===== src/rtl/alu_ctrl_pipe.sv =====
// Registered, handshaked ALU control decoder between decode and execute.
// M-extension ops are held in the stage while the iterative MUL/DIV unit runs.
module alu_ctrl_pipe #(
  parameter int MULDIV_EN = 1,
  parameter int MD_CYCLES = 32,
  localparam int CNT_W = $clog2(MD_CYCLES + 1)
) (
  input  logic       clk,
  input  logic       rst,
  input  logic       in_valid,
  output logic       in_ready,
  input  logic [6:0] opcode,
  input  logic [2:0] func3,
  input  logic [6:0] func7,
  output logic       out_valid,
  input  logic       out_ready,
  output logic [5:0] alu_ctrl,
  output logic       illegal,
  output logic       md_start,
  output logic       busy,
  output logic [1:0] dbg_state
);

  // Handshake: a transfer happens on a rising edge where valid && ready are
  // both high. Producers may not drop valid or change data while ready is low;
  // ready never depends on the same-side valid.

  typedef enum logic [1:0] {
    IDLE   = 2'd0,
    MD_RUN = 2'd1,
    DONE   = 2'd2
  } state_t;

  localparam logic [6:0] OP_R      = 7'b0110011;
  localparam logic [6:0] OP_IMM    = 7'b0010011;
  localparam logic [6:0] OP_LOAD   = 7'b0000011;
  localparam logic [6:0] OP_STORE  = 7'b0100011;
  localparam logic [6:0] OP_JAL    = 7'b1101111;
  localparam logic [6:0] OP_JALR   = 7'b1100111;
  localparam logic [6:0] OP_LUI    = 7'b0110111;
  localparam logic [6:0] OP_AUIPC  = 7'b0010111;
  localparam logic [6:0] OP_BRANCH = 7'b1100011;

  localparam logic [6:0] F7_BASE = 7'b0000000;
  localparam logic [6:0] F7_ALT  = 7'b0100000;
  localparam logic [6:0] F7_MD   = 7'b0000001;

  state_t            state, state_n;
  logic [CNT_W-1:0]  count, count_n;
  logic              out_valid_n;
  logic [5:0]        alu_ctrl_n;
  logic              illegal_n;
  logic              md_start_n;
  logic [2:0]        pend_f3, pend_f3_n;

  logic [5:0]        dec_ctrl;
  logic              dec_illegal;
  logic              dec_md;
  logic              accept;

  // Control word layout: {muldiv, func3[2:0], alt, imm_b}.
  always_comb begin
    dec_ctrl    = '0;
    dec_illegal = 1'b0;
    dec_md      = 1'b0;
    case (opcode)
      OP_R: begin
        case (func7)
          F7_BASE: dec_ctrl = {1'b0, func3, 2'b00};
          F7_ALT: begin
            if (func3 == 3'b000 || func3 == 3'b101) begin
              dec_ctrl = {1'b0, func3, 2'b10};
            end else begin
              dec_illegal = 1'b1;
            end
          end
          F7_MD: begin
            if (MULDIV_EN != 0) begin
              dec_ctrl = {1'b1, func3, 2'b00};
              dec_md   = 1'b1;
            end else begin
              dec_illegal = 1'b1;
            end
          end
          default: dec_illegal = 1'b1;
        endcase
      end
      OP_IMM: begin
        // func7 only carries meaning for the shift-immediate forms.
        if (func3 == 3'b001 && func7 != F7_BASE) begin
          dec_illegal = 1'b1;
        end else if (func3 == 3'b101 && func7 != F7_BASE && func7 != F7_ALT) begin
          dec_illegal = 1'b1;
        end else begin
          dec_ctrl = {1'b0, func3, (func3 == 3'b101) ? func7[5] : 1'b0, 1'b1};
        end
      end
      OP_LOAD, OP_STORE, OP_JAL, OP_JALR, OP_LUI, OP_AUIPC: dec_ctrl = 6'b000001;
      OP_BRANCH: dec_ctrl = 6'b000010;
      default:   dec_illegal = 1'b1;
    endcase
  end

  assign in_ready  = (state == IDLE) && (!out_valid || out_ready);
  assign accept    = in_valid && in_ready;
  assign busy      = (state == MD_RUN);
  assign dbg_state = state;

  always_comb begin
    state_n     = state;
    count_n     = count;
    out_valid_n = out_valid;
    alu_ctrl_n  = alu_ctrl;
    illegal_n   = illegal;
    md_start_n  = 1'b0;
    pend_f3_n   = pend_f3;
    case (state)
      IDLE: begin
        if (out_valid && out_ready) begin
          out_valid_n = 1'b0;
        end
        if (accept) begin
          if (dec_md) begin
            // Visible outputs keep the previous word until the M-op result lands.
            state_n     = MD_RUN;
            md_start_n  = 1'b1;
            count_n     = CNT_W'(MD_CYCLES);
            out_valid_n = 1'b0;
            pend_f3_n   = func3;
          end else begin
            out_valid_n = 1'b1;
            alu_ctrl_n  = dec_ctrl;
            illegal_n   = dec_illegal;
          end
        end
      end
      MD_RUN: begin
        if (count == CNT_W'(1)) begin
          state_n     = DONE;
          count_n     = '0;
          out_valid_n = 1'b1;
          alu_ctrl_n  = {1'b1, pend_f3, 2'b00};
          illegal_n   = 1'b0;
        end else begin
          count_n = count - CNT_W'(1);
        end
      end
      DONE: begin
        if (out_ready) begin
          state_n     = IDLE;
          out_valid_n = 1'b0;
        end
      end
      default: state_n = IDLE;
    endcase
  end

  always_ff @(posedge clk or posedge rst) begin
    if (rst) begin
      state     <= IDLE;
      count     <= '0;
      out_valid <= 1'b0;
      alu_ctrl  <= '0;
      illegal   <= 1'b0;
      md_start  <= 1'b0;
      pend_f3   <= '0;
    end else begin
      state     <= state_n;
      count     <= count_n;
      out_valid <= out_valid_n;
      alu_ctrl  <= alu_ctrl_n;
      illegal   <= illegal_n;
      md_start  <= md_start_n;
      pend_f3   <= pend_f3_n;
    end
  end

endmodule

===== config.mk =====
export PLATFORM = asap7
export DESIGN_NAME = alu_ctrl_pipe
export DESIGN_NICKNAME = d
export VERILOG_FILES = /design/src/rtl/alu_ctrl_pipe.sv
export SDC_FILE = /design/constraint.sdc
export NUM_CORES = 1
export LEC_CHECK = 0
export ABC_AREA = 1
export BUFFER_PORTS_ARGS = -buffer_cell BUFx2_ASAP7_75t_R
export CORE_ASPECT_RATIO = 1.25
export CORE_MARGIN = 1
export CORE_UTILIZATION = 37
export CORNER = BC
export CTS_CLUSTER_DIAMETER = 25
export DETAILED_ROUTE_END_ITERATION = 12
export GPL_TIMING_DRIVEN = 0
export PLACE_DENSITY = 0.6
export SETUP_SLACK_MARGIN = 50.0
export SLEW_MARGIN = 15
export SYNTH_ARGS = -nofsm -noshare
export SYNTH_HDL_FRONTEND = slang
export SYNTH_SLANG_ARGS = --single-unit

===== constraint.sdc =====
# times in ps, capacitances in fF
create_clock -name clk -period 540 [get_ports clk]
set_input_delay 0 -clock clk [delete_from_list [all_inputs] [get_ports clk]]
set_output_delay 0 -clock clk [all_outputs]
set_load 0.5 [all_outputs]

==> results of run 1 <==
through the flow:
stage	std cells	util [%]	worst slack (ps)	hold slack, ps
after floorplan	211	-	345.1	2.917
after global placement	310	45.82	329.4	22.36
after detailed placement	310	45.82	330.0	22.28
after CTS	320	47.12	326.1	2.143
after global routing	320	47.12	320.9	3.700
final	320	47.12	327.7	2.171
layout by cell type (no fill, tap or decap), drive strengths merged:
| cell type | instances |
|---|---|
| AND2 | 3 |
| AND3 | 6 |
| AND4 | 1 |
| AO21 | 9 |
| AOI21 | 13 |
| BUF | 43 |
| DFFASRHQN | 20 |
| INV | 42 |
| NAND2 | 24 |
| NAND3 | 7 |
| NOR2 | 30 |
| NOR3 | 6 |
| OA21 | 1 |
| OAI21 | 25 |
| OAI22 | 2 |
| TIEHI | 20 |
| XOR2 | 2 |
final cells by class:
type / instances / area [sq um] / area share (%)
multi-input combinational: 129 / 14.49 / 48.07
sequential: 20 / 7.582 / 25.15
timing repair buffer: 39 / 2.843 / 9.429
inverter: 42 / 2.041 / 6.770
tap: 66 / 1.925 / 6.383
tie: 20 / 0.8748 / 2.901
clock buffer: 4 / 0.3937 / 1.306
state kept, by name, indices dropped and copies added, names as in the netlist:
register and count:
dbg_state 2, count 6, illegal 1, md_start 1
alu_ctrl 6, out_valid 1, pend_f3 3
final timing paths:
kind,startpoint,endpoint,slack (ps),depth (start not counted)
max,dbg_state[1],alu_ctrl[2],328,8
min,opcode[5],illegal,2,4
max reg2reg,dbg_state[1],alu_ctrl[2],328,8
min reg2reg,alu_ctrl[0],alu_ctrl[0],38,1
max in group asynchronous,rst,pend_f3[0],515,3
min in group asynchronous,rst,count[0],5,3
power groups by stage:
| stage | clock, mW | combinational [mW] | sequential (mW) |
|---|---|---|---|
| CTS | 0.0339 | 0.0505 | 0.0537 |
| finish | 0.0331 | 0.0496 | 0.0537 |
| detailed placement | 0 | 0.0494 | 0.0551 |
| floorplan | 0 | 0.0351 | 0.0545 |
| global placement | 0 | 0.0491 | 0.0551 |
| global route | 0.0354 | 0.0528 | 0.0541 |
metal layers:
layer | up-vias | wire, microns | track usage (%)
M7 | - | 0 | 0
M6 | 0 | 0 | 0
M5 | 0 | 20 | 2.243
M4 | 21 | 19 | 1.424
M3 | 55 | 220 | 11.98
M2 | 890 | 150 | 10.27
M1 | 707 | - | -
repair_timing:
item | 4_1_cts | 5_1_grt
hold buffers | 6 | 0
setup endpoints to repair | 0 | 0
setup buffers | 0 | 0
hold endpoints to repair | 26 | 0
critical path: stages, from the launching register on:
cell and delay (ps):
DFFASRHQNx1 67, NAND2x2 26, NOR2x2 13, AND2x4 20, INVx1 9, AOI21x1 13
OAI21x1 24, NOR2x1 15, AOI21x1 9
logic make-up (layout without fill, tap and decap cells):
kind of cell,after synthesis,after routing,share of synthesized area (%)
DFF,20,20,31.38
AOI/OAI and AO/OA,50,50,23.23
and+or+nand+nor,77,77,35.43
buffers and inverters,42,85,8.449
other,1,20,0.1811
xor gates and xnor gates,2,2,1.328
==> results.tsv, run 1 <==
metric	value	unit
run_status	completed	
fmax	4711	MHz
fin_nets	276	
tightestPinTransition	125.5	ps
ir_worst_vdd	1.099	mV
p_total	0.1364	mW
yosys_warnings	1	
seq_power_share	39.4	%
final_area	30.15	sq um
p_per_area	4523	mW/mm^2
cellLeakagePower	15.79	nW
cts_resized	0	
ys_seq_elements	20	
drc	0	
dieHeight	11.03	microns
async_flop_share	100.0	%
finalSetupViolCount	0	
cts_buffers	3	
rsz0062_at_grt	false	
wl_per_cell	1.281	microns
timing.final.crit_share	39.31	%
comb_power_share	36.4	%
fin_setup_tns	0	ps
clockBufferDepth	2	
max_slew_margin	60.79	%
crit_type	flop to flop	
start_kind	flop	
drive_above_1_share	26.38	%
cts_tree	built	
grt_pass1_vias	1699	
ant_nets	0	
worstPathMaxFanout	5	
die_x	9.227	microns
core-area	63.99	sq um
maxCapViolations	0	
layout_min_cycle_time	212.3	ps
place.gp.congestion	0.5170	
hold_path_class	primary input to flop	
fillers	367	
avgSynthCellArea	0.1258	sq um
drt-pass1-iter-count	3	
antennaDiodeCount	0	
skew	2.610	ps
yosysMostFrequentCell	INVx1	
switching_share	38.07	%
dieArea	101.8	sq um
dpl_cell_area	29.32	sq um
ys_seq_area_share	31.38	%
io_pins	34	
synth_top_area_cell	DFFASRHQNx1	
slew_violations	0	
clock_power_share	24.2	%
critPathCaptureType	flop	
clkTransAtPathRegs	25	ps
grt_max_degree	21	
synth_area_leaders	DFFASRHQNx1 31%, OAI21x1 12%, NOR2x1 8.7%, NAND2x1 7.6%, INVx1 6.5%	
netlist_area	24.16	sq um
clk_latency	34	ps
synth-main-ff-cell	DFFASRHQNx1	
hpwl	354.1	microns
grt_pass1_wl	710	microns
drt-total-wl	410	microns
internal-power	0.08443	mW
io_buffers	33	
vias_per_cell	5.228	
synth_common_cells	36 x INVx1, 25 x OAI21x1, 24 x NOR2x1	
synth_top_area_share	31.38	%
gr-usage-all-layers	5.359	%
start_util	37.75	%
syn-instance-count	192	
p_switching	0.05192	mW
arrival	234	ps
rows	33	
cts_root_buf	BUFx2	
critical_path_required	562	ps
vias	1673	
syn_to_final_growth	24.80	%
h-tree-depth	1	
initialDrtViolationCount	19	
hold_viol	0	
ys_types	23	
clock-sinks	20	
grt.overflow.total	0	
No activity file was read; power rests on OpenSTA's default activity.
==> inputs of run 2 (changes only) <==
Settings changed: ABC_AREA 1 to 0, PLACE_DENSITY 0.6 to 0.63.
Clock period 540 ps to 190 ps, I/O delays scaled along.
==> results.tsv, run 2 <==
metric	value	unit	change
ys_types	35		was 23
hold_viol	0		unchanged
cellLeakagePower	17.18	nW	was 15.79 nW
crit_type	flop to flop		unchanged
slew_violations	0		unchanged
fillers	287		was 367
fin_nets	256		was 276
start_kind	flop		unchanged
arrival	206	ps	was 234 ps
tightestPinTransition	128.2	ps	was 125.5 ps
ant_nets	0		unchanged
utilization	53.83	%	was 47.12%
place.gp.congestion	0.5123		was 0.5170
core-area	52.93	sq um	was 63.99 sq um
syn_to_final_growth	42.01	%	was 24.80%
avgSynthCellArea	0.1320	sq um	was 0.1258 sq um
reg_top3	alu_ctrl (6), count (6), pend_f3 (3)		unchanged
critical_path.cell_chain	OA211x2 > BUFx6f > NAND2x2 > AO21x1 > BUFx6f > BUFx6f > AO32x1 > OAI22x1		was NAND2x2 > NOR2x2 > AND2x4 > INVx1 > AOI21x1 > OAI21x1 > NOR2x1 > AOI21x1
synth_common_cells	24 x INVx1, 20 x DFFASRHQNx1, 15 x NAND2x1		was 36 x INVx1, 25 x OAI21x1, 24 x NOR2x1
synth_area_leaders	DFFASRHQNx1 38%, NAND2x1 6.5%, INVx1 5.2%, AO21x1 4.4%, OA21x2 3.6%		was DFFASRHQNx1 31%, OAI21x1 12%, NOR2x1 8.7%, NAND2x1 7.6%, INVx1 6.5%
h-tree-depth	1		unchanged
critPathCaptureType	flop		unchanged
yosys_warnings	1		unchanged
final_cells	293		was 320
p_per_area	13010	mW/mm^2	was 4523 mW/mm^2
timing.final.crit_share	97.74	%	was 39.31%
clockBufferDepth	2		unchanged
ys_seq_area_share	37.79	%	was 31.38%
synth-main-ff-cell	DFFASRHQNx1		unchanged
drive_above_1_share	44.21	%	was 26.38%
maxCapViolations	0		unchanged
gr-usage-all-layers	5.917	%	was 5.359%
crit_path_frequent_cell	BUFx6f		was AOI21x1
finalSetupViolCount	0		unchanged
cp-startpoint	out_valid		was dbg_state[1]
cts_buffers	3		unchanged
yosysMostFrequentCell	INVx1		unchanged
skew	2.949	ps	was 2.610 ps
worstPathMaxFanout	4		was 5
slowest_stage	DFFASRHQNx1		unchanged
grt_pass1_wl	669	microns	was 710 microns
dieHeight	10.23	microns	was 11.03 microns
rsz0062_at_grt	true		was false
fin_setup_tns	0	ps	unchanged
io_buffers	32		was 33
cts_root_buf	BUFx2		unchanged
io_pins	34		unchanged
clock-sinks	20		unchanged
max_slew_margin	59.92	%	was 60.79%
grt_pass1_vias	1574		was 1699
ys_seq_elements	20		unchanged
grt_max_degree	21		unchanged
clk_latency	34	ps	about the same
wl_per_cell	1.379	microns	was 1.281 microns
hpwl	317.4	microns	was 354.1 microns
critical_path_required	211	ps	was 562 ps
final_cell_mix	43 x BUFx2, 24 x INVx1, 20 x DFFASRHQNx1, 20 x TIEHIx1, 12 x BUFx3		was 42 x BUFx2, 36 x INVx1, 25 x OAI21x1, 24 x NOR2x1, 21 x NAND2x1
drt-total-wl	404	microns	was 410 microns
cts_tree	built		unchanged
r2r_start	out_valid		was dbg_state[1]
clkTransAtPathRegs	25	ps	about the same
hold_path.startpoint	opcode[4]		was opcode[5]
fmax	5385	MHz	was 4711 MHz
drt-pass1-iter-count	3		unchanged
run_status	completed		unchanged
placed_cells	263		was 310
initialDrtViolationCount	25		was 19
ir_worst_vdd	2.623	mV	was 1.099 mV
synth_top_area_cell	DFFASRHQNx1		unchanged
vias_per_cell	5.512		was 5.228
synth_top_area_share	37.79	%	was 31.38%
antennaDiodeCount	0		unchanged
register_area	7.582	sq um	unchanged
multi_input_area	11.11	sq um	was 14.49 sq um
slowest_delay	50	ps	was 67 ps
grt.overflow.total	0		unchanged
final_common_cell	BUFx2		unchanged
start_util	37.91	%	was 37.75%
vias	1615		was 1673
async_flop_share	100.0	%	unchanged
hold_path_class	primary input to flop		unchanged
layout_min_cycle_time	185.7	ps	was 212.3 ps
die_x	8.586	microns	was 9.227 microns
syn-instance-count	152		was 192
drc	0		unchanged
dieArea	87.86	sq um	was 101.8 sq um
netlist_area	20.06	sq um	was 24.16 sq um
hold-worst-slack	2.385	ps	was 2.171 ps
rows	30		was 33
==> run 2: cell count changes after synthesis, moves of 7 or more <==
cell and change:
INVx1 -12, NOR2x1 -20, OR3x1 +7, AOI21x1 -12
OAI21x1 -21
==> run 2: routing by layer <==
layer	GRT usage, %	routed length, microns	vias to the layer above
M1	-	-	675
M2	11.14	146	863
M3	13.10	213	62
M4	1.745	25	15
M5	2.725	17	0
M6	0	0	0
M7	0	0	-
==> run 2: area by class of cell <==
| type | count | share of cell area, % |
|---|---|---|
| timing repair buffer | 59 | 17.30 |
| tap | 60 | 6.141 |
| clock buffer | 3 | 0.7677 |
| buffer | 5 | 2.559 |
| sequential | 20 | 26.61 |
| inverter | 27 | 4.555 |
| tie | 20 | 3.071 |
| multi-input combinational | 99 | 39.00 |
==> run 2: metrics by stage <==
| step | total power, mW | worst slack [ps] | cell area (sq um) |
|---|---|---|---|
| 6_report | 0.3706 | 4.289 | 28.49 |
| 5_1_grt | 0.3833 | -0.2111 | 28.49 |
| 4_1_cts | 0.3678 | -3.782 | 27.45 |
| 3_5_place_dp | 0.2784 | -6.377 | 25.06 |
| 3_3_place_gp | 0.2777 | -6.175 | 25.06 |
| 2_1_floorplan | 0.2386 | 4.551 | 20.98 |
==> run 2: critical path: cells and delay by family, from the launching register on <==
family          cells  cell delay, ps
compound gates      4              75
buf+inv             3              39
flops               1              50
simple gates        1               6
==> run 2: timing repair <==
item	in CTS	in global routing
endpoints found under the hold margin	26	0
resized for setup	14	9
setup endpoints to repair	22	23
pin swaps	8	7
setup buffers	9	9
hold buffers	9	0
==> run 2: path summary, 6_finish.rpt <==
path | depth (start not counted) | end | slack (ps)
min in group asynchronous | 3 | md_start | 6
min | 4 | illegal | 2
max | 8 | alu_ctrl[4] | 4
max in group asynchronous | 3 | out_valid | 164
min reg2reg | 1 | alu_ctrl[0] | 38
max reg2reg | 8 | alu_ctrl[4] | 4
==> run 2: power by group <==
part	switching (mW)	internal [mW]
logic	0.0720	0.0887
clock network	0.0472	0.0217
registers	0.0102	0.131
total	0.129	0.241
==> run 2: kinds of logic (layout without fill, tap and decap cells) <==
logic type	count (synthesis)	count (layout)	synth area share (%)
AOI/OAI and AO/OA	43	43	25.51
xor gates and xnor gates	2	2	1.599
other	1	20	0.2180
buffers and inverters	32	94	8.721
and+or+nand+nor	54	54	26.16
DFF	20	20	37.79
==> inputs of run 3 (changes only) <==
Clock period 190 ps to 170 ps, I/O delays scaled along.
==> results.tsv, run 3 (synthesis results as in run 2) <==
metric	value	unit	change
place.gp.congestion	0.5225		was 0.5123
slew_violations	0		unchanged
clockBufferDepth	2		unchanged
critPathCaptureType	flop		unchanged
io_buffers	32		unchanged
vias	1737		was 1615
setup_slack	-11.18	ps	was 4.289 ps
initialDrtViolationCount	34		was 25
clock-sinks	20		unchanged
final_cells	307		was 293
fin_nets	269		was 256
violations	negative setup slack		
clk_latency	34	ps	about the same
drt-pass1-iter-count	4		was 3
fin_setup_tns	-114.3	ps	was 0 ps
rows	30		unchanged
drc	0		unchanged
layout_min_cycle_time	181.2	ps	was 185.7 ps
crit_type	flop to flop		unchanged
start_kind	flop		unchanged
maxCapViolations	0		unchanged
final_cell_mix	41 x BUFx2, 22 x INVx1, 20 x DFFASRHQNx1, 20 x TIEHIx1, 19 x BUFx3		was 43 x BUFx2, 24 x INVx1, 20 x DFFASRHQNx1, 20 x TIEHIx1, 12 x BUFx3
max_slew_margin	59.90	%	was 59.92%
r2r_setup_slack	-11	ps	was 4 ps
run_status	finished with violations		was completed
fmax	5519	MHz	was 5385 MHz
p_total	0.4570	mW	was 0.3706 mW
h-tree-depth	1		unchanged
arrival	203	ps	was 206 ps
skew	2.657	ps	was 2.949 ps
finalSetupViolCount	15		was 0
tightestPinTransition	128.3	ps	was 128.2 ps
cts_tree	built		unchanged
grt_pass1_wl	699	microns	was 669 microns
clkTransAtPathRegs	26	ps	was 25 ps
hold_viol	0		unchanged
dieHeight	10.23	microns	unchanged
ir_worst_vdd	3.024	mV	was 2.623 mV
grt.overflow.total	0		unchanged
hpwl	318.3	microns	was 317.4 microns
core-area	52.93	sq um	unchanged
dieArea	87.86	sq um	unchanged
placed_cells	263		unchanged
critical_path_required	192	ps	was 211 ps
drt-total-wl	444	microns	was 404 microns
drive_above_1_share	47.77	%	was 44.21%
cellLeakagePower	20.38	nW	was 17.18 nW
final_common_cell	BUFx2		unchanged
grt_max_degree	21		unchanged
hold-worst-slack	0.9995	ps	was 2.385 ps
vias_per_cell	5.658		was 5.512
p_per_area	14980	mW/mm^2	was 13010 mW/mm^2
gr-usage-all-layers	6.210	%	was 5.917%
die_x	8.586	microns	unchanged
antennaDiodeCount	0		unchanged
wl_per_cell	1.446	microns	was 1.379 microns
rsz0062_at_grt	true		unchanged
cts_root_buf	BUFx2		unchanged
reg_top3	alu_ctrl (6), count (6), pend_f3 (3)		unchanged
hold_path_class	primary input to flop		unchanged
syn_to_final_growth	52.04	%	was 42.01%
grt_pass1_vias	1596		was 1574
cts_buffers	3		unchanged
ant_nets	0		unchanged
start_util	37.91	%	unchanged
timing.final.crit_share	106.6	%	was 97.74%
worstPathMaxFanout	5		was 4
io_pins	34		unchanged
## run 3: cell types whose count changed in the layout (fill, tap and decap cells not counted), sizes merged
cell	previous run	this run
BUF	67	81
## run 3: routing by layer
metal / routed length (microns) / up-vias / track usage [%] / part of all wire, %
M4: 31 / 17 / 1.745 / 7.0
M5: 18 / 0 / 2.825 / 4.1
M2: 155 / 936 / 11.92 / 35
M1: - / 702 / - / -
M3: 238 / 82 / 13.66 / 54
M6: 0 / 0 / 0 / 0
M7: 0 / - / 0 / 0
## run 3: metrics by stage
| stage | utilization, % | setup slack (ps) | cell area, sq um |
|---|---|---|---|
| CTS | 54.35 | -9.666 | 28.77 |
| global placement | 47.36 | -25.19 | 25.06 |
| floorplan | - | -15.44 | 20.98 |
| detailed placement | 47.36 | -25.76 | 25.06 |
| finish | 57.63 | -11.18 | 30.50 |
| global route | 57.63 | -15.05 | 30.50 |
## run 3: layout make-up
cell class | instances | area, sq um
tie cells | 20 | 0.8748
flip-flops and latches | 20 | 7.582
clock buffers | 4 | 0.3937
repair buffers | 72 | 6.707
inverters | 27 | 1.371
multi-input cells | 99 | 11.10
fillers | 301 | 22.42
well taps | 60 | 1.750
plain buffers | 5 | 0.7290
## run 3: final timing paths
| kind | from | end | cells past startpoint |
|---|---|---|---|
| worst max-delay path | dbg_state[1] | count[4] | 7 |
| worst min register to register | alu_ctrl[1] | alu_ctrl[1] | 1 |
| max in group asynchronous | rst | pend_f3[0] | 3 |
| worst max register to register | dbg_state[1] | count[4] | 7 |
| worst min-delay path | opcode[4] | illegal | 4 |
| min in group asynchronous | rst | md_start | 3 |
## run 3: worst max-delay path, cell delays in order, from the launching register on
cell         delay (ps)
DFFASRHQNx1          45
OA211x2              32
BUFx6f               14
NAND2x2               7
OR2x2                16
BUFx6f               12
AO21x2               19
AO221x1              22
## run 3: where the power goes
group	switching, mW	internal [mW]
Clock	0.0564	0.0505
Combinational	0.0862	0.109
Sequential	0.00893	0.146
Total	0.151	0.305
## run 3: repair_timing
item | in CTS | in global routing
hold endpoints to repair | 26 | 0
setup buffers | 19 | 12
hold buffers | 9 | 0
setup endpoints to repair | 24 | 25
resized for setup | 25 | 16
pin swaps | 13 | 14
